The PDK used here is ASAP7 with modified .lib files: the timing, capacitance and power values were changed, while the .lef, .gds and wire RC files are unchanged. All results below are for the modified .lib, and differ from what the original PDK gives.

$ cat src/rtl/micro_op_queue_pkg.sv
// Shared micro-op field widths, the packed micro-op record, and its all-zero NOP value.
// The queue stores records of this type, and decode treats a zero record as a bubble.
package micro_op_queue_pkg;

    localparam int MICRO_W    = 8;
    localparam int REG_ADDR_W = 4;
    localparam int IMM_W      = 32;
    localparam int BIT_MODE_W = 2;
    localparam int ADDR_W     = 64;

    typedef struct packed {
        logic [MICRO_W-1:0]    opcode;
        logic [REG_ADDR_W-1:0] reg_addr_d;
        logic [REG_ADDR_W-1:0] reg_addr_s;
        logic [REG_ADDR_W-1:0] reg_addr_t;
        logic [IMM_W-1:0]      immediate;
        logic [BIT_MODE_W-1:0] bit_mode;
        logic                  efl_mode;
        logic [ADDR_W-1:0]     pc;
    } micro_op_t;

    localparam micro_op_t MICRO_OP_NOP = '0;

endpackage

$ cat src/rtl/micro_op_queue_ctrl.sv
// Pointer and occupancy bookkeeping for the micro-op queue.
// Generates the qualified push/pop strobes and the full/empty flags.
module micro_op_queue_ctrl
    import micro_op_queue_pkg::*;
#(
    parameter int DEPTH = 8,
    parameter int PTR_W = $clog2(DEPTH),
    parameter int CNT_W = PTR_W + 1
) (
    input  logic             i_clk,
    input  logic             i_rst,
    input  logic             i_enqValid,
    input  logic             i_stall,
    input  logic             i_flush,
    output logic [PTR_W-1:0] o_rdPtr,
    output logic [PTR_W-1:0] o_wrPtr,
    output logic [CNT_W-1:0] o_count,
    output logic             o_push,
    output logic             o_pop,
    output logic             o_full,
    output logic             o_empty
);

    logic [PTR_W-1:0] r_rdPtr;
    logic [PTR_W-1:0] r_wrPtr;
    logic [CNT_W-1:0] r_count;

    // A full queue refuses the offer even when a pop is also happening this cycle.
    always_comb begin
        o_full  = (r_count == CNT_W'(DEPTH));
        o_empty = (r_count == '0);
        o_push  = i_enqValid & ~o_full & ~i_flush & ~i_rst;
        o_pop   = ~o_empty & ~i_stall & ~i_flush & ~i_rst;
    end

    // Flush behaves like reset for the bookkeeping so the redirect starts from slot 0.
    always_ff @(posedge i_clk) begin
        if (i_rst || i_flush) begin
            r_rdPtr <= '0;
            r_wrPtr <= '0;
            r_count <= '0;
        end else begin
            if (o_push) r_wrPtr <= r_wrPtr + PTR_W'(1);
            if (o_pop)  r_rdPtr <= r_rdPtr + PTR_W'(1);
            r_count <= r_count + CNT_W'(o_push) - CNT_W'(o_pop);
        end
    end

    assign o_rdPtr = r_rdPtr;
    assign o_wrPtr = r_wrPtr;
    assign o_count = r_count;

endmodule

$ cat src/rtl/micro_op_queue.sv
// Circular FIFO of decoded micro-ops feeding decode_phase.
// The oldest entry is driven combinationally, and an empty queue presents a NOP.
module micro_op_queue
    import micro_op_queue_pkg::*;
#(
    parameter int DEPTH = 8
) (
    input  logic                  i_clk,
    input  logic                  i_rst,
    input  logic                  i_enq_valid,
    output logic                  o_enq_ready,
    input  logic [MICRO_W-1:0]    i_enq_opcode,
    input  logic [REG_ADDR_W-1:0] i_enq_reg_addr_d,
    input  logic [REG_ADDR_W-1:0] i_enq_reg_addr_s,
    input  logic [REG_ADDR_W-1:0] i_enq_reg_addr_t,
    input  logic [IMM_W-1:0]      i_enq_immediate,
    input  logic [BIT_MODE_W-1:0] i_enq_bit_mode,
    input  logic                  i_enq_efl_mode,
    input  logic [ADDR_W-1:0]     i_enq_pc,
    output logic [MICRO_W-1:0]    o_deq_opcode_head,
    output logic [REG_ADDR_W-1:0] o_deq_reg_addr_d_head,
    output logic [REG_ADDR_W-1:0] o_deq_reg_addr_s_head,
    output logic [REG_ADDR_W-1:0] o_deq_reg_addr_t_head,
    output logic [IMM_W-1:0]      o_deq_immediate_head,
    output logic [BIT_MODE_W-1:0] o_deq_bit_mode_head,
    output logic                  o_deq_efl_mode_head,
    output logic [ADDR_W-1:0]     o_deq_pc_head,
    output logic                  o_deq_valid,
    input  logic                  i_stall,
    input  logic                  i_flush,
    output logic [$clog2(DEPTH):0] o_count
);

    localparam int PTR_W = $clog2(DEPTH);
    localparam int CNT_W = PTR_W + 1;

    micro_op_t        r_mem [DEPTH];
    micro_op_t        w_enqEntry;
    micro_op_t        w_head;
    logic [PTR_W-1:0] w_rdPtr;
    logic [PTR_W-1:0] w_wrPtr;
    logic [CNT_W-1:0] w_count;
    logic             w_push;
    logic             w_pop;
    logic             w_full;
    logic             w_empty;

    micro_op_queue_ctrl #(
        .DEPTH (DEPTH),
        .PTR_W (PTR_W),
        .CNT_W (CNT_W)
    ) u_ctrl (
        .i_clk      (i_clk),
        .i_rst      (i_rst),
        .i_enqValid (i_enq_valid),
        .i_stall    (i_stall),
        .i_flush    (i_flush),
        .o_rdPtr    (w_rdPtr),
        .o_wrPtr    (w_wrPtr),
        .o_count    (w_count),
        .o_push     (w_push),
        .o_pop      (w_pop),
        .o_full     (w_full),
        .o_empty    (w_empty)
    );

    assign w_enqEntry = '{
        opcode:     i_enq_opcode,
        reg_addr_d: i_enq_reg_addr_d,
        reg_addr_s: i_enq_reg_addr_s,
        reg_addr_t: i_enq_reg_addr_t,
        immediate:  i_enq_immediate,
        bit_mode:   i_enq_bit_mode,
        efl_mode:   i_enq_efl_mode,
        pc:         i_enq_pc
    };

    // Storage carries no reset; the empty-forcing below hides whatever it holds.
    always_ff @(posedge i_clk) begin
        if (w_push) r_mem[w_wrPtr] <= w_enqEntry;
    end

    assign w_head = w_empty ? MICRO_OP_NOP : r_mem[w_rdPtr];

    assign o_deq_opcode_head     = w_head.opcode;
    assign o_deq_reg_addr_d_head = w_head.reg_addr_d;
    assign o_deq_reg_addr_s_head = w_head.reg_addr_s;
    assign o_deq_reg_addr_t_head = w_head.reg_addr_t;
    assign o_deq_immediate_head  = w_head.immediate;
    assign o_deq_bit_mode_head   = w_head.bit_mode;
    assign o_deq_efl_mode_head   = w_head.efl_mode;
    assign o_deq_pc_head         = w_head.pc;
    assign o_deq_valid           = ~w_empty;
    assign o_enq_ready           = ~w_full;
    assign o_count               = w_count;

    always_ff @(posedge i_clk) begin
        if (!i_rst) begin
            assert (w_count <= CNT_W'(DEPTH));
            assert (!(w_push && w_full));
            assert ((w_count != '0) || (w_head == MICRO_OP_NOP));
        end
    end

    logic w_unusedPop;
    assign w_unusedPop = w_pop;

endmodule

$ cat config.mk
export PLATFORM = asap7
export DESIGN_NAME = micro_op_queue
export DESIGN_NICKNAME = d
export VERILOG_FILES = /design/src/rtl/micro_op_queue_pkg.sv /design/src/rtl/micro_op_queue_ctrl.sv /design/src/rtl/micro_op_queue.sv
export SDC_FILE = /design/constraint.sdc
export NUM_CORES = 1
export LEC_CHECK = 0
export BC_NLDM_LIB_FILES = /design/modified/asap7sc7p5t_AO_RVT_FF_nldm_211120.lib /design/modified/asap7sc7p5t_INVBUF_RVT_FF_nldm_220122.lib /design/modified/asap7sc7p5t_OA_RVT_FF_nldm_211120.lib /design/modified/asap7sc7p5t_SIMPLE_RVT_FF_nldm_211120.lib /design/modified/asap7sc7p5t_SEQ_RVT_FF_nldm_220123.lib
export BUFFER_PORTS_ARGS = -buffer_cell BUFx2_ASAP7_75t_R
export CELL_PAD_IN_SITES_DETAIL_PLACEMENT = 0
export CELL_PAD_IN_SITES_GLOBAL_PLACEMENT = 2
export CORE_MARGIN = 1.2
export CORE_UTILIZATION = 42
export CORNER = BC
export DETAILED_ROUTE_END_ITERATION = 10
export PLACE_DENSITY_LB_ADDON = 0.1
export SLEW_MARGIN = 20
export SYNTH_ARGS = -nofsm -noshare
export SYNTH_HDL_FRONTEND = slang
export SYNTH_HIERARCHICAL = 1
export SYNTH_MINIMUM_KEEP_SIZE = 0
export SYNTH_SLANG_ARGS = --single-unit
$ cat constraint.sdc
# times in ps, capacitances in fF
create_clock -name i_clk -period 296 [get_ports i_clk]
set_clock_uncertainty 15 [all_clocks]
set_input_delay 14.8 -clock i_clk [delete_from_list [all_inputs] [get_ports i_clk]]
set_output_delay 14.8 -clock i_clk [all_outputs]
set_load 5 [all_outputs]
$ cat asap7_excerpts/config.mk
# From asap7/config.mk (excerpt)
# A value set with ?= is a default, which the design's own settings replace.
export DONT_USE_CELLS          = *x1p*_ASAP7* *xp*_ASAP7*
export DONT_USE_CELLS          += SDF* ICG*
export MIN_ROUTING_LAYER       ?= M2
export MIN_CLK_ROUTING_LAYER   ?= M4
export MAX_ROUTING_LAYER       ?= M7
$ cat asap7_excerpts/tech.lef
# From asap7/lef/asap7_tech_1x_201209.lef (excerpt)
LAYER M2
  TYPE ROUTING ;
  DIRECTION HORIZONTAL ;
  WIDTH 0.018 ;
  PITCH 0.045 0.036 ;
END M2
LAYER M3
  TYPE ROUTING ;
  DIRECTION VERTICAL ;
  PITCH 0.036 ;
  WIDTH 0.018 ;
END M3
LAYER M4
  TYPE ROUTING ;
  DIRECTION HORIZONTAL ;
  PITCH 0.048 ;
  WIDTH 0.024 ;
END M4
LAYER M5
  TYPE ROUTING ;
  DIRECTION VERTICAL ;
  PITCH 0.048 ;
  WIDTH 0.024 ;
END M5
LAYER M6
  TYPE ROUTING ;
  DIRECTION HORIZONTAL ;
  PITCH 0.064 ;
  WIDTH 0.032 ;
END M6
LAYER M7
  TYPE ROUTING ;
  DIRECTION VERTICAL ;
  PITCH 0.064 ;
  WIDTH 0.032 ;
  TYPE ROUTING ;
  DIRECTION VERTICAL ;
END M7
# From asap7/lef/asap7sc7p5t_28_R_1x_220121a.lef (excerpt)
SITE asap7sc7p5t
  CLASS CORE ;
  SIZE 0.054 BY 0.270 ;
END asap7sc7p5t
$ cat asap7_excerpts/setRC.tcl
# From asap7/setRC.tcl (excerpt)
# Resistance in kohm and capacitance in fF, per um of wire. Final timing uses extracted values instead.
set_layer_rc -layer M2 -resistance 4.62311E-02 -capacitance 1.84542E-01
set_layer_rc -layer M3 -resistance 3.63251E-02 -capacitance 1.53955E-01
set_layer_rc -layer M4 -resistance 2.03083E-02 -capacitance 1.89434E-01
set_layer_rc -layer M5 -resistance 1.93005E-02 -capacitance 1.71593E-01
set_layer_rc -layer M6 -resistance 1.18619E-02 -capacitance 1.76146E-01
set_layer_rc -layer M7 -resistance 1.25311E-02 -capacitance 1.47030E-01
set_wire_rc -signal -resistance 3.23151E-02 -capacitance 1.73323E-01
set_wire_rc -clock -resistance 5.13971E-02 -capacitance 1.44549E-01
$ cat asap7_excerpts/modified/cells.lib
/* modified .lib: these are not the original PDK's values */
/* An excerpt, not the whole library; the values are the modified ones that the flow read. Cells:
   for some kinds of gate, the type with the most instances after synthesis of run 1. Some cells of
   the worst setup path after layout of run 1 are included. Some of that path's arcs have their
   delay table, with only the index points near the path's slews and loads. Where several tables fit
   an arc's edges, the slowest sets its delay; tables that set no delay on this path are left out.
   The other tables are samples, cut to their first index points. All files have the units and
   conditions of the first. Everything else is left out. */
/* /design/modified/asap7sc7p5t_AO_RVT_FF_nldm_211120.lib (modified) */
library (asap7sc7p5t_AO_RVT_FF_nldm_211120) {
  delay_model : table_lookup;
  capacitive_load_unit (1,ff);
  leakage_power_unit : "1pW";
  time_unit : "1ps";
  voltage_unit : "1V";
  nom_voltage : 0.77;
  lu_table_template (delay_template_7x7_x1) {
    variable_1 : input_net_transition;
    variable_2 : total_output_net_capacitance;
  }
  power_lut_template (power_template_7x7_x1) {
    variable_1 : input_transition_time;
    variable_2 : total_output_net_capacitance;
  }
  cell (AO211x2_ASAP7_75t_R) {
    area : 0.23328;
    pin (Y) {
      direction : output;
      function : "(A1 * A2) + (B) + (C)";
      timing () {
        related_pin : "B";
        timing_sense : positive_unate;
        timing_type : combinational;
        when : "(A1 * !A2 * !C)";
        cell_rise (delay_template_7x7_x1) {
          index_1 ("80, 160, 320");
          index_2 ("1.44, 2.88, 5.76");
          values ( \
            "27.5, 29.7463, 33.3967", \
            "35.4708, 37.94, 41.7804", \
            "46.8709, 49.6482, 53.913" \
          );
        }
      }
    }
    pin (A1) {
      direction : input;
      capacitance : 1.01902;
      rise_capacitance : 1.00314;
      fall_capacitance : 1.01902;
    }
    pin (A2) {
      direction : input;
      capacitance : 0.965618;
      rise_capacitance : 0.956447;
      fall_capacitance : 0.965618;
    }
    pin (B) {
      direction : input;
      capacitance : 0.92186;
      rise_capacitance : 0.906237;
      fall_capacitance : 0.92186;
    }
    pin (C) {
      direction : input;
      capacitance : 0.962946;
      rise_capacitance : 0.962946;
      fall_capacitance : 0.960897;
    }
  }
  cell (AO21x1_ASAP7_75t_R) {
    area : 0.08748;
    leakage_power () {
      value : 59.871;
    }
    pin (Y) {
      direction : output;
      function : "(A1 * A2) + (B)";
      internal_power () {
        related_pin : "B";
        when : "(!A1 * !A2)";
        rise_power (power_template_7x7_x1) {
          index_1 ("5, 10, 20");
          index_2 ("0.72, 1.44, 2.88");
          values ( \
            "0.159441, 0.166941, 0.173446", \
            "0.151785, 0.157957, 0.16469", \
            "0.147302, 0.152897, 0.160008" \
          );
        }
      }
    }
    pin (A1) {
      direction : input;
      capacitance : 0.632408;
      rise_capacitance : 0.632408;
      fall_capacitance : 0.623829;
    }
    pin (A2) {
      direction : input;
      capacitance : 0.646856;
      rise_capacitance : 0.646856;
      fall_capacitance : 0.646681;
    }
    pin (B) {
      direction : input;
      capacitance : 0.647152;
      rise_capacitance : 0.639354;
      fall_capacitance : 0.647152;
    }
  }
}
/* /design/modified/asap7sc7p5t_INVBUF_RVT_FF_nldm_220122.lib (modified) */
library (asap7sc7p5t_INVBUF_RVT_FF_nldm_211120) {
  lu_table_template (delay_template_7x7_x1) {
    variable_1 : input_net_transition;
    variable_2 : total_output_net_capacitance;
  }
  cell (BUFx16f_ASAP7_75t_R) {
    area : 0.32076;
    pin (Y) {
      direction : output;
      function : "A";
      timing () {
        related_pin : "A";
        timing_sense : positive_unate;
        timing_type : combinational;
        cell_rise (delay_template_7x7_x1) {
          index_1 ("5, 10, 20");
          index_2 ("92.16, 184.32");
          values ( \
            "27.8251, 43.6066", \
            "29.1901, 45.0006", \
            "31.6517, 47.4476" \
          );
        }
      }
    }
    pin (A) {
      direction : input;
      capacitance : 2.1819;
      rise_capacitance : 2.18159;
      fall_capacitance : 2.1819;
    }
  }
  cell (BUFx2_ASAP7_75t_R) {
    area : 0.0729;
    leakage_power () {
      value : 85.239;
    }
    pin (Y) {
      direction : output;
      function : "A";
    }
    pin (A) {
      direction : input;
      capacitance : 0.484715;
      rise_capacitance : 0.484715;
      fall_capacitance : 0.484433;
    }
  }
  cell (INVx1_ASAP7_75t_R) {
    area : 0.04374;
    leakage_power () {
      value : 30.6592;
    }
    pin (Y) {
      direction : output;
      function : "!A";
    }
    pin (A) {
      direction : input;
      capacitance : 0.594833;
      rise_capacitance : 0.5948;
      fall_capacitance : 0.594833;
    }
  }
  cell (INVx5_ASAP7_75t_R) {
    area : 0.10206;
    pin (Y) {
      direction : output;
      function : "!A";
      timing () {
        related_pin : "A";
        timing_sense : negative_unate;
        timing_type : combinational;
        cell_fall (delay_template_7x7_x1) {
          index_1 ("10, 20, 40, 80");
          index_2 ("23.04, 46.08, 92.16");
          values ( \
            "13.8454, 23.6198, 43.0338", \
            "16.7481, 26.4772, 45.9311", \
            "21.7309, 32.3558, 51.7516", \
            "28.1482, 42.1162, 63.3531" \
          );
        }
      }
    }
    pin (A) {
      direction : input;
      capacitance : 2.80873;
      rise_capacitance : 2.80873;
      fall_capacitance : 2.80325;
    }
  }
}
/* /design/modified/asap7sc7p5t_OA_RVT_FF_nldm_211120.lib (modified) */
library (asap7sc7p5t_OA_RVT_FF_nldm_211120) {
  lu_table_template (delay_template_7x7_x1) {
    variable_1 : input_net_transition;
    variable_2 : total_output_net_capacitance;
  }
  cell (OA211x2_ASAP7_75t_R) {
    area : 0.11664;
    pin (Y) {
      direction : output;
      function : "(A1 * B * C) + (A2 * B * C)";
      timing () {
        related_pin : "B";
        timing_sense : positive_unate;
        timing_type : combinational;
        when : "(A1 * !A2 * C)";
        cell_rise (delay_template_7x7_x1) {
          index_1 ("5, 10");
          index_2 ("1.44, 2.88");
          values ( \
            "12.7906, 14.6298", \
            "13.443, 15.2816" \
          );
        }
      }
    }
    pin (A1) {
      direction : input;
      capacitance : 0.622341;
      rise_capacitance : 0.617135;
      fall_capacitance : 0.622341;
    }
    pin (A2) {
      direction : input;
      capacitance : 0.655982;
      rise_capacitance : 0.655577;
      fall_capacitance : 0.655982;
    }
    pin (B) {
      direction : input;
      capacitance : 0.50257;
      rise_capacitance : 0.50257;
      fall_capacitance : 0.494835;
    }
    pin (C) {
      direction : input;
      capacitance : 0.51435;
      rise_capacitance : 0.51435;
      fall_capacitance : 0.505013;
    }
  }
  cell (OA21x2_ASAP7_75t_R) {
    area : 0.10206;
    leakage_power () {
      value : 82.8751;
    }
    pin (Y) {
      direction : output;
      function : "(A1 * B) + (A2 * B)";
    }
    pin (A1) {
      direction : input;
      capacitance : 0.711111;
      rise_capacitance : 0.701638;
      fall_capacitance : 0.711111;
    }
    pin (A2) {
      direction : input;
      capacitance : 0.745763;
      rise_capacitance : 0.745763;
      fall_capacitance : 0.745684;
    }
    pin (B) {
      direction : input;
      capacitance : 0.731769;
      rise_capacitance : 0.731769;
      fall_capacitance : 0.72364;
    }
  }
}
/* /design/modified/asap7sc7p5t_SIMPLE_RVT_FF_nldm_211120.lib (modified) */
library (asap7sc7p5t_SIMPLE_RVT_FF_nldm_250407) {
  lu_table_template (delay_template_7x7) {
    variable_1 : input_net_transition;
    variable_2 : total_output_net_capacitance;
  }
  power_lut_template (power_template_7x7) {
    variable_1 : input_transition_time;
    variable_2 : total_output_net_capacitance;
  }
  cell (AND2x2_ASAP7_75t_R) {
    area : 0.08748;
    cell_leakage_power : 61.231;
    leakage_power () {
      value : 61.231;
    }
    pin (Y) {
      direction : output;
      function : "(A * B)";
      timing () {
        related_pin : "A";
        timing_sense : positive_unate;
        timing_type : combinational;
        cell_rise (delay_template_7x7) {
          index_1 ("5, 10, 20");
          index_2 ("1.44, 2.88");
          values ( \
            "15.3928, 18.0285", \
            "16.4202, 19.0534", \
            "18.2538, 20.901" \
          );
        }
      }
    }
    pin (A) {
      direction : input;
      capacitance : 0.63339;
      rise_capacitance : 0.63339;
      fall_capacitance : 0.620744;
    }
    pin (B) {
      direction : input;
      capacitance : 0.646252;
      rise_capacitance : 0.645276;
      fall_capacitance : 0.646252;
    }
  }
  cell (FAx1_ASAP7_75t_R) {
    area : 0.20412;
    cell_leakage_power : 129.433;
    leakage_power () {
      value : 129.433;
    }
    pin (CON) {
      direction : output;
      function : "(!A * !B) + (!A * !CI) + (!B * !CI)";
      timing () {
        related_pin : "A";
        timing_sense : negative_unate;
        timing_type : combinational;
        cell_rise (delay_template_7x7) {
          index_1 ("5, 10, 20");
          index_2 ("0.72, 1.44, 2.88");
          values ( \
            "15.0293, 19.0738, 27.0739", \
            "16.4784, 20.5365, 28.5603", \
            "19.1292, 23.1871, 31.2312" \
          );
        }
      }
    }
    pin (SN) {
      direction : output;
      function : "(A * B * !CI) + (A * !B * CI) + (!A * B * CI) + (!A * !B * !CI)";
    }
    pin (A) {
      direction : input;
      capacitance : 2.16588;
      rise_capacitance : 2.16588;
      fall_capacitance : 2.16388;
    }
    pin (B) {
      direction : input;
      capacitance : 2.3765;
      rise_capacitance : 2.37303;
      fall_capacitance : 2.3765;
    }
    pin (CI) {
      direction : input;
      capacitance : 1.75037;
      rise_capacitance : 1.74798;
      fall_capacitance : 1.75037;
    }
  }
  cell (NAND2x1_ASAP7_75t_R) {
    area : 0.08748;
    cell_leakage_power : 46.0044;
    leakage_power () {
      value : 46.0044;
    }
    pin (Y) {
      direction : output;
      function : "(!A) + (!B)";
      timing () {
        related_pin : "A";
        timing_sense : negative_unate;
        timing_type : combinational;
        cell_rise (delay_template_7x7) {
          index_1 ("5, 10");
          index_2 ("0.72, 1.44, 2.88");
          values ( \
            "5.50601, 6.92761, 9.691", \
            "6.66973, 8.09982, 10.882" \
          );
        }
      }
    }
    pin (A) {
      direction : input;
      capacitance : 1.1653;
      rise_capacitance : 1.1653;
      fall_capacitance : 1.12893;
    }
    pin (B) {
      direction : input;
      capacitance : 1.16699;
      rise_capacitance : 1.16526;
      fall_capacitance : 1.16699;
    }
  }
  cell (NOR2x1_ASAP7_75t_R) {
    area : 0.08748;
    cell_leakage_power : 43.1205;
    leakage_power () {
      value : 43.1205;
    }
    pin (Y) {
      direction : output;
      function : "(!A * !B)";
      timing () {
        related_pin : "A";
        timing_sense : negative_unate;
        timing_type : combinational;
        cell_fall (delay_template_7x7) {
          index_1 ("5, 10");
          index_2 ("0.72, 1.44");
          values ( \
            "4.73725, 5.95062", \
            "5.76272, 6.98809" \
          );
        }
      }
      internal_power () {
        related_pin : "B";
        rise_power (power_template_7x7) {
          index_1 ("5, 10, 20");
          index_2 ("0.72, 1.44, 2.88");
          values ( \
            "0.617744, 0.63202, 0.643502", \
            "0.601871, 0.61371, 0.629312", \
            "0.599066, 0.605073, 0.615024" \
          );
        }
      }
    }
    pin (A) {
      direction : input;
      capacitance : 1.01318;
      rise_capacitance : 0.979058;
      fall_capacitance : 1.01318;
    }
    pin (B) {
      direction : input;
      capacitance : 1.0269;
      rise_capacitance : 1.0269;
      fall_capacitance : 1.02507;
    }
  }
  cell (OR4x1_ASAP7_75t_R) {
    area : 0.10206;
    cell_leakage_power : 38.9254;
    leakage_power () {
      value : 38.9254;
    }
    pin (Y) {
      direction : output;
      function : "(A) + (B) + (C) + (D)";
      timing () {
        related_pin : "A";
        timing_sense : positive_unate;
        timing_type : combinational;
        cell_rise (delay_template_7x7) {
          index_1 ("5, 10");
          index_2 ("0.72, 1.44");
          values ( \
            "11.5795, 13.9703", \
            "13.234, 15.6277" \
          );
        }
      }
    }
    pin (A) {
      direction : input;
      capacitance : 0.702915;
      rise_capacitance : 0.702915;
      fall_capacitance : 0.701257;
    }
    pin (B) {
      direction : input;
      capacitance : 0.6566;
      rise_capacitance : 0.644294;
      fall_capacitance : 0.6566;
    }
    pin (C) {
      direction : input;
      capacitance : 0.655197;
      rise_capacitance : 0.641643;
      fall_capacitance : 0.655197;
    }
    pin (D) {
      direction : input;
      capacitance : 0.674574;
      rise_capacitance : 0.659837;
      fall_capacitance : 0.674574;
    }
  }
  cell (XNOR2x2_ASAP7_75t_R) {
    area : 0.16038;
    cell_leakage_power : 95.7063;
    leakage_power () {
      value : 95.7063;
    }
    pin (Y) {
      direction : output;
      function : "(A * B) + (!A * !B)";
      timing () {
        related_pin : "A";
        timing_sense : non_unate;
        timing_type : combinational;
        cell_rise (delay_template_7x7) {
          index_1 ("5, 10");
          index_2 ("1.44, 2.88");
          values ( \
            "24.0529, 26.6831", \
            "25.3932, 28.0297" \
          );
        }
      }
    }
    pin (A) {
      direction : input;
      capacitance : 1.13635;
      rise_capacitance : 1.12962;
      fall_capacitance : 1.13635;
    }
    pin (B) {
      direction : input;
      capacitance : 1.06506;
      rise_capacitance : 1.06506;
      fall_capacitance : 0.964128;
    }
  }
}
/* /design/modified/asap7sc7p5t_SEQ_RVT_FF_nldm_220123.lib (modified) */
library (asap7sc7p5t_SEQ_RVT_FF_nldm_220123) {
  lu_table_template (delay_template_7x7) {
    variable_1 : input_net_transition;
    variable_2 : total_output_net_capacitance;
  }
  power_lut_template (passive_power_template_7x1) {
    variable_1 : input_transition_time;
  }
  cell (DFFHQNx1_ASAP7_75t_R) {
    area : 0.2916;
    leakage_power () {
      value : 122.065;
    }
    pin (QN) {
      direction : output;
      function : "IQN";
      timing () {
        related_pin : "CLK";
        timing_sense : non_unate;
        timing_type : rising_edge;
        cell_rise (delay_template_7x7) {
          index_1 ("10, 20");
          index_2 ("0.72, 1.44, 2.88, 5.76");
          values ( \
            "28.6155, 31.2816, 35.6985, 43.0995", \
            "30.6923, 33.3923, 37.8033, 45.1889" \
          );
        }
      }
    }
    pin (CLK) {
      direction : input;
      capacitance : 0.595091;
      rise_capacitance : 0.589892;
      fall_capacitance : 0.595091;
      internal_power () {
        when : "(!D * !QN)";
        fall_power (passive_power_template_7x1) {
          index_1 ("5, 10, 20");
          values ( \
            "0.547454, 0.543034, 0.539102" \
          );
        }
      }
    }
    pin (D) {
      direction : input;
      capacitance : 0.708339;
      rise_capacitance : 0.708339;
      fall_capacitance : 0.705952;
    }
    ff (IQN,IQNN) {
      clocked_on : "CLK";
      next_state : "!D";
    }
  }
}
# results with the modified .lib
**Word-level counts from Yosys, hierarchy flattened**

Memory sizes are Yosys's and may differ from the RTL's. A register that Yosys moved wholly into a read port is not among the register bits.
Index checks and enable logic that the tools add are counted.

- Bits in registers: 10
- RAM bits: 952
- Output and inout port bits: 125
- Word-level logic and storage cells: 27
- Memories kept: 1

- Add/sub/neg operators: 4
- Equality and inequality tests: 1
- Multiplexer cells: 5
- Bitwise operators: 11
- Reduce and logical (&&, ||, !) cells: 2

Memory list:

| memory | words | width | read ports | clocked after Yosys merged registers in | wr ports | RTL line | RTL |
|---|---|---|---|---|---|---|---|
| r_mem | 8 | 119 | 1 | 1 | 1 | micro_op_queue.sv:37 | `micro_op_t r_mem [DEPTH];` |

Operator list:

| operator | number |
|---|---|
| $mux 119 | 1 |
| $add 3x1->3 const B | 2 |
| $and 1x1->1 | 6 |
| $mux 3 | 2 |
| $not 1->1 | 5 |
| $add 4x1->4 | 1 |
| $eq 4x4->1 const B | 1 |
| $logic_not 4->1 | 1 |
| $sub 4x1->4 | 1 |
| $mux 1 | 2 |
| $logic_or 1x1->1 | 1 |

**Logic depth before layout (Yosys ltp)**

Gate-level depths: netlist of run 1.

- Depth after elaboration: 7
- Mapped depth: 12
- Depth with buffers taken out: 8

**Modules after synthesis**

Netlist of run 1, hierarchy kept.

Modules (own cells, without submodules):

| module | times used | cells each | area an instance (um2) | seq. area each (um2) |
|---|---|---|---|---|
| micro_op_queue | 1 | 4697 | 643.940 | 277.603 |
| micro_op_queue_ctrl | 1 | 71 | 8.938 | 2.916 |

**Worst setup path after synthesis of run 1**

Ideal clock, no wire load.

- Path kind: register to register
- From: reg u_ctrl.r_count[2], in the netlist u_ctrl/o_count[2]
- To: reg u_ctrl.r_count[2], in the netlist u_ctrl/o_count[2]
- Arrival: 202.6 ps
- Required time: 268.8 ps
- Setup slack: 66.2 ps
- Cell stages (with the launch flop): 10
- Buffers on the path: 1
- Path through: DFFHQNx1 > BUFx6f > NAND3x1 > NAND3x1 > NAND2x1 > OR4x1 > FAx1 > XNOR2x2 > XNOR2x2 > AND2x2

- Word-level cells in the longest chain between the ends: 7
- Elaborated cells on any way between the ends: 12
- Classes of those cells: add/sub (2); eq/ne (1); bitwise (8); reduce/logical (1)

RTL lines:

| what | RTL line | RTL |
|---|---|---|
| start, declared | micro_op_queue_ctrl.sv:26 | `logic [CNT_W-1:0] r_count;` |
| start signal, assigned | micro_op_queue_ctrl.sv:45 | `r_count <= r_count + CNT_W'(o_push) - CNT_W'(o_pop);` |
| $eq 4x4->1 | micro_op_queue_ctrl.sv:30 | `o_full = (r_count == CNT_W'(DEPTH));` |
| $not 1->1 | micro_op_queue_ctrl.sv:32 | `o_push = i_enqValid & ~o_full & ~i_flush & ~i_rst;` |
| $and 1x1->1 (3 in a row) | micro_op_queue_ctrl.sv:32 |  |
| $add 4x1->4 | micro_op_queue_ctrl.sv:45 |  |
| $sub 4x1->4 (*) | micro_op_queue_ctrl.sv:45 |  |

Every way passes the cells marked *; elsewhere a longest branch is shown, timed or not.
A chain may end at the register's enable or synchronous reset.

**The excerpt's cells in the synthesized netlist of run 1**

Cells by type:

| cell type | number | total area (um2) |
|---|---|---|
| AO21x1 | 1073 | 93.866 |
| DFFHQNx1 | 962 | 280.519 |
| NOR2x1 | 840 | 73.483 |
| AND2x2 | 481 | 42.078 |
| BUFx2 | 323 | 23.547 |
| NAND2x1 | 241 | 21.083 |
| OA21x2 | 239 | 24.392 |
| OA211x2 | 122 | 14.230 |
| AO211x2 | 119 | 27.760 |
| INVx1 | 17 | 0.744 |
| OR4x1 | 5 | 0.510 |
| XNOR2x2 | 3 | 0.481 |
| FAx1 | 1 | 0.204 |
| types not in the excerpt (17) | 342 | 49.980 |
| all cells | 4768 | 652.878 |

**Slew, load and delay along the final worst setup path of run 1**

Loads are pin plus wire capacitance. Wire resistance can move a delay away from a plain table lookup.

- Path kind: register to output
- Clock arrival at the launching flip-flop: 65.3 ps

Arc by arc:

| cell type | pins | transitions | input wire delay (ps) | slew at the input (ps) | fanout | load capacitance (fF) | arc delay (ps) | arrival at the output (ps) |
|---|---|---|---|---|---|---|---|---|
| DFFHQNx1 | CLK -> QN | rise -> rise | 0.0 | 10.9 | 1 | 2.83 | 35.7 | 101.0 |
| INVx5 | A -> Y | rise -> fall | 0.1 | 20.9 | 26 | 30.38 | 12.8 | 113.9 |
| INVx4 | A -> Y | fall -> rise | 1.7 | 35.5 | 3 | 5.57 | 12.4 | 128.0 |
| BUFx16f | A -> Y | rise -> rise | 0.4 | 15.7 | 76 | 101.38 | 17.1 | 145.5 |
| AO211x2 | B -> Y | rise -> rise | 80.3 | 251.0 | 1 | 0.65 | 40.5 | 266.3 |
| OA211x2 | B -> Y | rise -> rise | 0.1 | 9.4 | 1 | 1.03 | 12.8 | 279.2 |
| NOR2x1 | A -> Y | rise -> fall | 0.1 | 7.4 | 1 | 0.66 | 5.1 | 284.4 |
| BUFx2 | A -> Y | fall -> fall | 0.1 | 5.4 | 1 | 5.52 | 16.5 | 300.9 |

- Arrival: 301.7 ps
- Required time: 266.2 ps
- Setup slack: -35.5 ps

# results with the modified .lib
==> summary.md, run 1 <==
| Metric | Value |
|---|---|
| Largest buffer count on any clock path | 3 |
| Min-Delay Endpoint | r_mem[0][117] |
| Die X-Extent | 41.8 um |
| Antenna-violating nets left | 0 |
| Netlist area before placement | 653 um2 |
| Final setup viols | 53 |
| Core Footprint | 1540 um2 |
| Least setup slack across all paths after layout | -35.5 ps |
| Final Hold Vio Count | 0 |
| Startpoint-to-endpoint class of the critical path | reg -> out |
| Number of standard cells after synthesis | 4767 |
| Total nets after synthesis | 4892 |
| Outcome | finished, violations left |
| Total number of nets in the final design | 5843 |
| Grt M3 use | 21.7% |
| Most frequent standard cell in the layout excluding fill and tap cells | BUFx2 |
| Failing checks | negative setup slack |
| Setup slack of the most critical reg-to-reg path | 35 ps |
| Vias in the first global route | 41126 |
| Critical Path Source Type | register |
| Total number of yosys warnings | 33 |
| Number of buffers created by CTS | 66 |
| Slowest Stage Delay on Critical Path | 41 ps |
| Vias per cell | 7.31 |
| Buffer cell driving the clock tree root | BUFx8 |
| Arr. time, crit path | 302 ps |
| Final cycle utilization of the critical path | 112% |
| Maximum number of pins on one net before global-route repair | 77 |
| Crit path required time | 266 ps |
| H-tree depth | 3 |
| Pre-CTS worst setup slack | 34.1 ps |
| Clock latency on the worst-skew pair | 66 ps |
| Fraction of layout cells with a size suffix above 1 | 43.2% |
| Top-level I/O count | 249 |
| Final-layout worst hold slack | 10.4 ps |
| Weighted congestion at the end of routability-driven global placement | 0.537 |
| DR WL/cell | 2.58 um |
| Reg2Reg Depth | 8 |
| Final Power | 10.2 mW |
| Register clock-pin slew on the reported worst setup and hold paths | 13 ps |
| Initial Util | 42.4% |
| Average cell area after synthesis | 0.137 um2 |
| Dpl hpwl | 8.88 mm |
| Die span in y | 41.8 um |
| CP max FO | 76 |
| Worst min-delay path class | in -> reg |
| Lkg Pwr | 423 nW |
| Post-route DRC violation count | 0 |
| Die area | 1750 um2 |
| Post-route cell area | 750 um2 |
| Post-DP Area | 647 um2 |
| Total GRT Usage | 10.5% |
| Worst Setup End Kind | output pin |
| Launch instance of the worst register-to-register path | u_ctrl/o_count[2] |
| Global routing M4 resource utilization | 1.67% |
| Final min period | 332 ps |
| DR iter-0 viols | 929 |
| M2 global-route usage | 26.1% |
| Timing-limited maximum frequency | 3020 MHz |
| Launch point of the worst hold path | i_enq_opcode[6] |
| Remaining Overflow, GRT | 0 |
| First-pass GRT wire length | 23.5 mm |
| Ordered list of cells on the worst path | INVx5, INVx4, BUFx16f, AO211x2, OA211x2, NOR2x1, BUFx2 |
| Most frequent cells in the layout | BUFx2 (1193), AO21x1 (1073), DFFHQNx1 (959) |
| Slew headroom | 21.5% |
| Power density normalized to cell area | 13500 nW/um2 |
| Pin slew with the least headroom to its limit | 251 ps |
| Max-cap violations | 0 |
| CTS tree | built |
| Number of placement rows | 145 |
| Worst vdd rail ir drop | 5450 uV |
| Clock sink count | 962 |
| Layout-stage area growth over the synthesis result | 14.9% |
| Routed Wire Length | 15.8 mm |
| Reg-to-reg critical path endpoint | r_mem[0][77] |
| Slowest cell on the critical path | AO211x2 |
| Filler Cell Count | 8294 |
| Routed via count | 44758 |
| Input/output buffers | 248 |
| Hold path cells | 8 |
| Antenna Diode Count | 0 |
| Pre-Repair DR Iteration Count | 4 |
| Layer with the highest usage | M2 |
| Final count of pins violating max slew | 0 |
[critical path: cells and delay by family, from the launching register on]
kind,cells,cell delay (ps)
AND/OR/NAND/NOR,1,5
buffers and inverters,4,59
AO/OA/AOI/OAI,2,53
flip-flops,1,36
[area by class of cell]
| type | count | area (um2) | area share, % |
|---|---|---|---|
| clock inverter | 41 | 2.35 | 0.313 |
| inverter | 20 | 1.52 | 0.202 |
| tap | 363 | 10.6 | 1.41 |
| timing repair buffer | 1401 | 113 | 15.1 |
| clock buffer | 73 | 22.1 | 2.95 |
| sequential | 962 | 281 | 37.4 |
| multi-input combinational | 3264 | 320 | 42.6 |
| timing repair inverter | 3 | 0.292 | 0.0389 |
[layer usage]
metal  wire length, um  vias to the layer above
M1                   -                    17895
M2                7100                    25132
M3                7580                     1471
M4                 848                      258
M5                 283                        2
M6                   0                        0
M7                   0                        -
[state kept, by name, summed over array words and instances (netlist names)]
register,count
r_mem,952
u_ctrl/o_count,4
u_ctrl/o_rdPtr,3
u_ctrl/o_wrPtr,3
[worst max-delay path by stage]
| stage | from | to |
|---|---|---|
| 3_5_place_dp | u_ctrl/o_rdPtr[0] | o_deq_pc_head[16] |
| 2_1_floorplan | u_ctrl/o_count[2] | u_ctrl/o_count[2] |
| 4_1_cts | u_ctrl/o_rdPtr[2] | o_deq_reg_addr_t_head[1] |
| 3_3_place_gp | u_ctrl/o_rdPtr[0] | o_deq_pc_head[16] |
| 6_report | u_ctrl/o_rdPtr[2] | o_deq_immediate_head[31] |
| 5_1_grt | u_ctrl/o_rdPtr[2] | o_deq_immediate_head[31] |
[through the flow]
step                utilization, %  TNS [ps]  instances
global route                  48.7     -1831       6127
finish                        48.7     -1056       6127
global placement              42.0         0       5016
CTS                           48.3     -52.9       6108
floorplan                        -         0       4767
detailed placement            42.0         0       5016
[where the power goes]
part | leakage (nW) | switching (mW) | total [mW] | internal (mW)
sequential | 100 | 0.174 | 4.14 | 3.97
combinational | 300 | 0.580 | 1.46 | 0.880
clock | 23.0 | 1.96 | 4.55 | 2.59
total | 423 | 2.71 | 10.2 | 7.44
[what timing repair did]
| action | 4_1_cts | 5_1_grt |
|---|---|---|
| cloned | 6 | 8 |
| endpoints found under the hold margin | 962 | 0 |
| hold buffers | 969 | 0 |
| pin swaps | 0 | 24 |
| resized for setup | 40 | 99 |
| setup buffers | 3 | 12 |
| endpoints found under the setup margin | 119 | 89 |
Note: power is estimated with default switching activity, not from simulation.
==> run 2, diff against run 1 <==
--- a/config.mk
+++ b/config.mk
@@ -6,12 +6,12 @@
 export NUM_CORES = 1
 export LEC_CHECK = 0
 export BC_NLDM_LIB_FILES = /design/modified/asap7sc7p5t_AO_RVT_FF_nldm_211120.lib /design/modified/asap7sc7p5t_INVBUF_RVT_FF_nldm_220122.lib /design/modified/asap7sc7p5t_OA_RVT_FF_nldm_211120.lib /design/modified/asap7sc7p5t_SIMPLE_RVT_FF_nldm_211120.lib /design/modified/asap7sc7p5t_SEQ_RVT_FF_nldm_220123.lib
-export BUFFER_PORTS_ARGS = -buffer_cell BUFx2_ASAP7_75t_R
+export BUFFER_PORTS_ARGS = -buffer_cell BUFx3_ASAP7_75t_R
 export CELL_PAD_IN_SITES_DETAIL_PLACEMENT = 0
 export CELL_PAD_IN_SITES_GLOBAL_PLACEMENT = 2
-export CORE_MARGIN = 1.2
-export CORE_UTILIZATION = 42
+export CORE_UTILIZATION = 43
 export CORNER = BC
+export CTS_BUF_LIST = BUFx4_ASAP7_75t_R
 export DETAILED_ROUTE_END_ITERATION = 10
 export PLACE_DENSITY_LB_ADDON = 0.1
 export SLEW_MARGIN = 20
# results with the modified .lib
==> run 2 against run 1 <==
Against the previous run:
- the run now ends clean
- cell area rose by 3.7%
- worst hold slack gained 1.1 ps
- sequential cell count is the same
- wire length up 4.6%
- final cell count is 6.7% higher
- sequential power about the same
- largest power group unchanged
==> summary.md, run 2 (synthesized netlist as in run 1, its figures left out) <==
| Metric | Value |
|---|---|
| Source of the critical timing path | u_ctrl/o_count[2] (was u_ctrl/o_rdPtr[2]) |
| Remaining Overflow, GRT | 0 (unchanged) |
| Crit path required time | 351 ps (was 266 ps) |
| Most flop-heavy register | r_mem (unchanged) |
| Crit-path most repeated cell | BUFx2 |
| Unrepaired setup endpoints after global routing | true |
| M3 routed wirelength | 7.64 mm (was 7.58 mm) |
| Total GRT Usage | 11.3% (was 10.5%) |
| Final min period | 292 ps (was 332 ps) |
| Most frequent standard cell in the layout excluding fill and tap cells | BUFx2 (unchanged) |
| Worst path bufs/invs | 7 (was 4) |
| Largest buffer count on any clock path | 3 (unchanged) |
| CP max FO | 49 (was 76) |
| Filler Cell Count | 8343 (was 8294) |
| Lkg Pwr | 446 nW (was 423 nW) |
| Power density normalized to cell area | 12800 nW/um2 (was 13500 nW/um2) |
| Cell class contributing the biggest share of worst-path delay | buffers and inverters (unchanged) |
| Clock sink count | 962 (unchanged) |
| Final setup viols | 0 (was 53) |
| Final cycle utilization of the critical path | 98.7% (was 112%) |
| CTS tree | built (unchanged) |
| Arr. time, crit path | 347 ps (was 302 ps) |
| Most frequent cells in the layout | BUFx2 (1126), AO21x1 (1073), DFFHQNx1 (957) (was BUFx2 (1193), AO21x1 (1073), DFFHQNx1 (959)) |
| Ordered list of cells on the worst path | BUFx3, NAND3x1, OA211x2, BUFx2, BUFx2, INVx2, OR4x2, BUFx6f, BUFx6f, NAND2x1, OA21x2, BUFx2 (was INVx5, INVx4, BUFx16f, AO211x2, OA211x2, NOR2x1, BUFx2) |
| Slowest cell on the critical path | OR4x2 (was AO211x2) |
| Die X-Extent | 41.0 um (was 41.8 um) |
| Clock latency on the worst-skew pair | 79 ps (was 66 ps) |
| Vias in the first global route | 43351 (was 41126) |
| Top-level I/O count | 249 (unchanged) |
| Post-route cell area | 778 um2 (was 750 um2) |
| Total number of nets in the final design | 6198 (was 5843) |
| Vias per cell | 7.23 (was 7.31) |
| Worst vdd rail ir drop | 4280 uV (was 5450 uV) |
| Setup TNS after final layout | 0 ps (was -1056 ps) |
| Slowest Stage Delay on Critical Path | 38 ps (was 41 ps) |
| Routed via count | 47292 (was 44758) |
| Post-DP Area | 652 um2 (was 647 um2) |
| Register clock-pin slew on the reported worst setup and hold paths | 11 ps (was 13 ps) |
| Number of buffers created by CTS | 212 (was 66) |
| Number of placement rows | 144 (was 145) |
| Detail Route M4 WL | 1.18 mm (was 848 um) |
| Fraction of layout cells with a size suffix above 1 | 46.0% (was 43.2%) |
| Die area | 1680 um2 (was 1750 um2) |
| Pre-Repair DR Iteration Count | 4 (unchanged) |
| H-tree depth | 4 (was 3) |
| Input/output buffers | 248 (unchanged) |
| Routed Wire Length | 16.5 mm (was 15.8 mm) |
| Timing-limited maximum frequency | 3420 MHz (was 3020 MHz) |
| Buffer cell driving the clock tree root | BUFx4 (was BUFx8) |
| Weighted congestion at the end of routability-driven global placement | 0.540 (was 0.537) |
| Outcome | completed (was finished, violations left) |
| Number of flip-flops in the largest register | 952 (unchanged) |
| Launch point of the worst hold path | i_enq_pc[10] (was i_enq_opcode[6]) |
| Antenna Diode Count | 0 (unchanged) |
| Dpl hpwl | 9.08 mm (was 8.88 mm) |
| DR WL/cell | 2.53 um (was 2.58 um) |
| Die span in y | 41.0 um (was 41.8 um) |
| Launch instance of the worst register-to-register path | u_ctrl/o_count[2] (unchanged) |
| Initial Util | 43.1% (was 42.4%) |
| Pin slew with the least headroom to its limit | 168 ps (was 251 ps) |
| Antenna-violating nets left | 0 (unchanged) |
| Startpoint-to-endpoint class of the critical path | reg -> reg (was reg -> out) |
| DR iter-0 viols | 1025 (was 929) |
| Layout-stage area growth over the synthesis result | 19.2% (was 14.9%) |
| Maximum number of pins on one net before global-route repair | 87 (was 77) |
| Post-route DRC violation count | 0 (unchanged) |
| Worst min-delay path class | in -> reg (unchanged) |
| Worst Setup End Kind | register (was output pin) |
| DRT M2 WL | 7.28 mm (was 7.10 mm) |
| First-pass GRT wire length | 24.0 mm (was 23.5 mm) |
| Max-cap violations | 0 (unchanged) |
| Critical Path Source Type | register (unchanged) |
| Final Hold Vio Count | 0 (unchanged) |
| Slew headroom | 47.4% (was 21.5%) |
| Core Footprint | 1510 um2 (was 1540 um2) |
| Final count of pins violating max slew | 0 (unchanged) |
[run 2: changes by cell type in the layout (fill, tap and decap cells not counted), sizes merged]
| cell | previous run | this run |
|---|---|---|
| BUF | 1474 | 1829 |
| INV | 63 | 123 |
| CKINVDC | 1 | 0 |
| NOR2 | 840 | 841 |
[run 2: repair_timing]
item / CTS / global route
endpoints found under the setup margin: 119 / 119
pin swaps: 5 / 17
endpoints found under the hold margin: 962 / 104
gates resized for setup: 50 / 166
setup buffers: 7 / 25
hold buffers: 1075 / 51
cloned: 1 / 30
[run 2: worst paths after layout]
path                                     end  slack [ps]  depth (start not counted)
worst max-delay path            r_mem[0][77]           4                         12
worst min-delay path            r_mem[7][10]          12                          9
worst min register to register  r_mem[0][73]          19                          2
worst max register to register  r_mem[0][77]           4                         12
[run 2: report_power, final]
| group | switching (mW) | internal [mW] | leakage [nW] | total (mW) |
|---|---|---|---|---|
| clock network | 1.98 | 2.20 | 18.1 | 4.18 |
| registers | 0.176 | 3.97 | 100 | 4.15 |
| logic | 0.608 | 0.993 | 328 | 1.60 |
[run 2: area by class of cell]
type                    instances  area [um2]  area share, %
clock buffers                 219        22.4           2.87
flip-flops and latches        962         281           36.1
well taps                     361        10.5           1.35
repair inverters                2       0.175         0.0225
inverters                      20        1.28          0.165
repair buffers               1610         137           17.6
clock inverters               101        4.64          0.596
multi-input cells            3265         321           41.3
[run 2: through the flow]
step	setup WS [ps]	util, %	instances	total power [mW]	hold WS (ps)
after floorplan	66.2	-	4767	5.18	17.0
after global placement	49.3	43.1	5031	5.38	16.4
after detailed placement	47.2	43.1	5031	5.38	16.3
after CTS	-1.67	50.2	6434	9.91	-69.3
after global routing	-13.6	51.4	6540	10.3	0.155
final	3.96	51.4	6540	9.93	11.5
[run 2: per-layer routing]
| layer | up-vias | GRT usage (%) | share of wire, % |
|---|---|---|---|
| M4 | 457 | 2.56 | 7.1 |
| M2 | 26261 | 28.0 | 44 |
| M7 | - | 0 | 0 |
| M6 | 0 | 0 | 0 |
| M3 | 1907 | 22.1 | 46 |
| M1 | 18667 | - | - |
| M5 | 0 | 2.38 | 2.6 |
[run 2: worst min-delay path: cells and delay by family]
family | cells | cell delay, ps
buffers and inverters | 8 | 87
AO/OA/AOI/OAI | 1 | 14
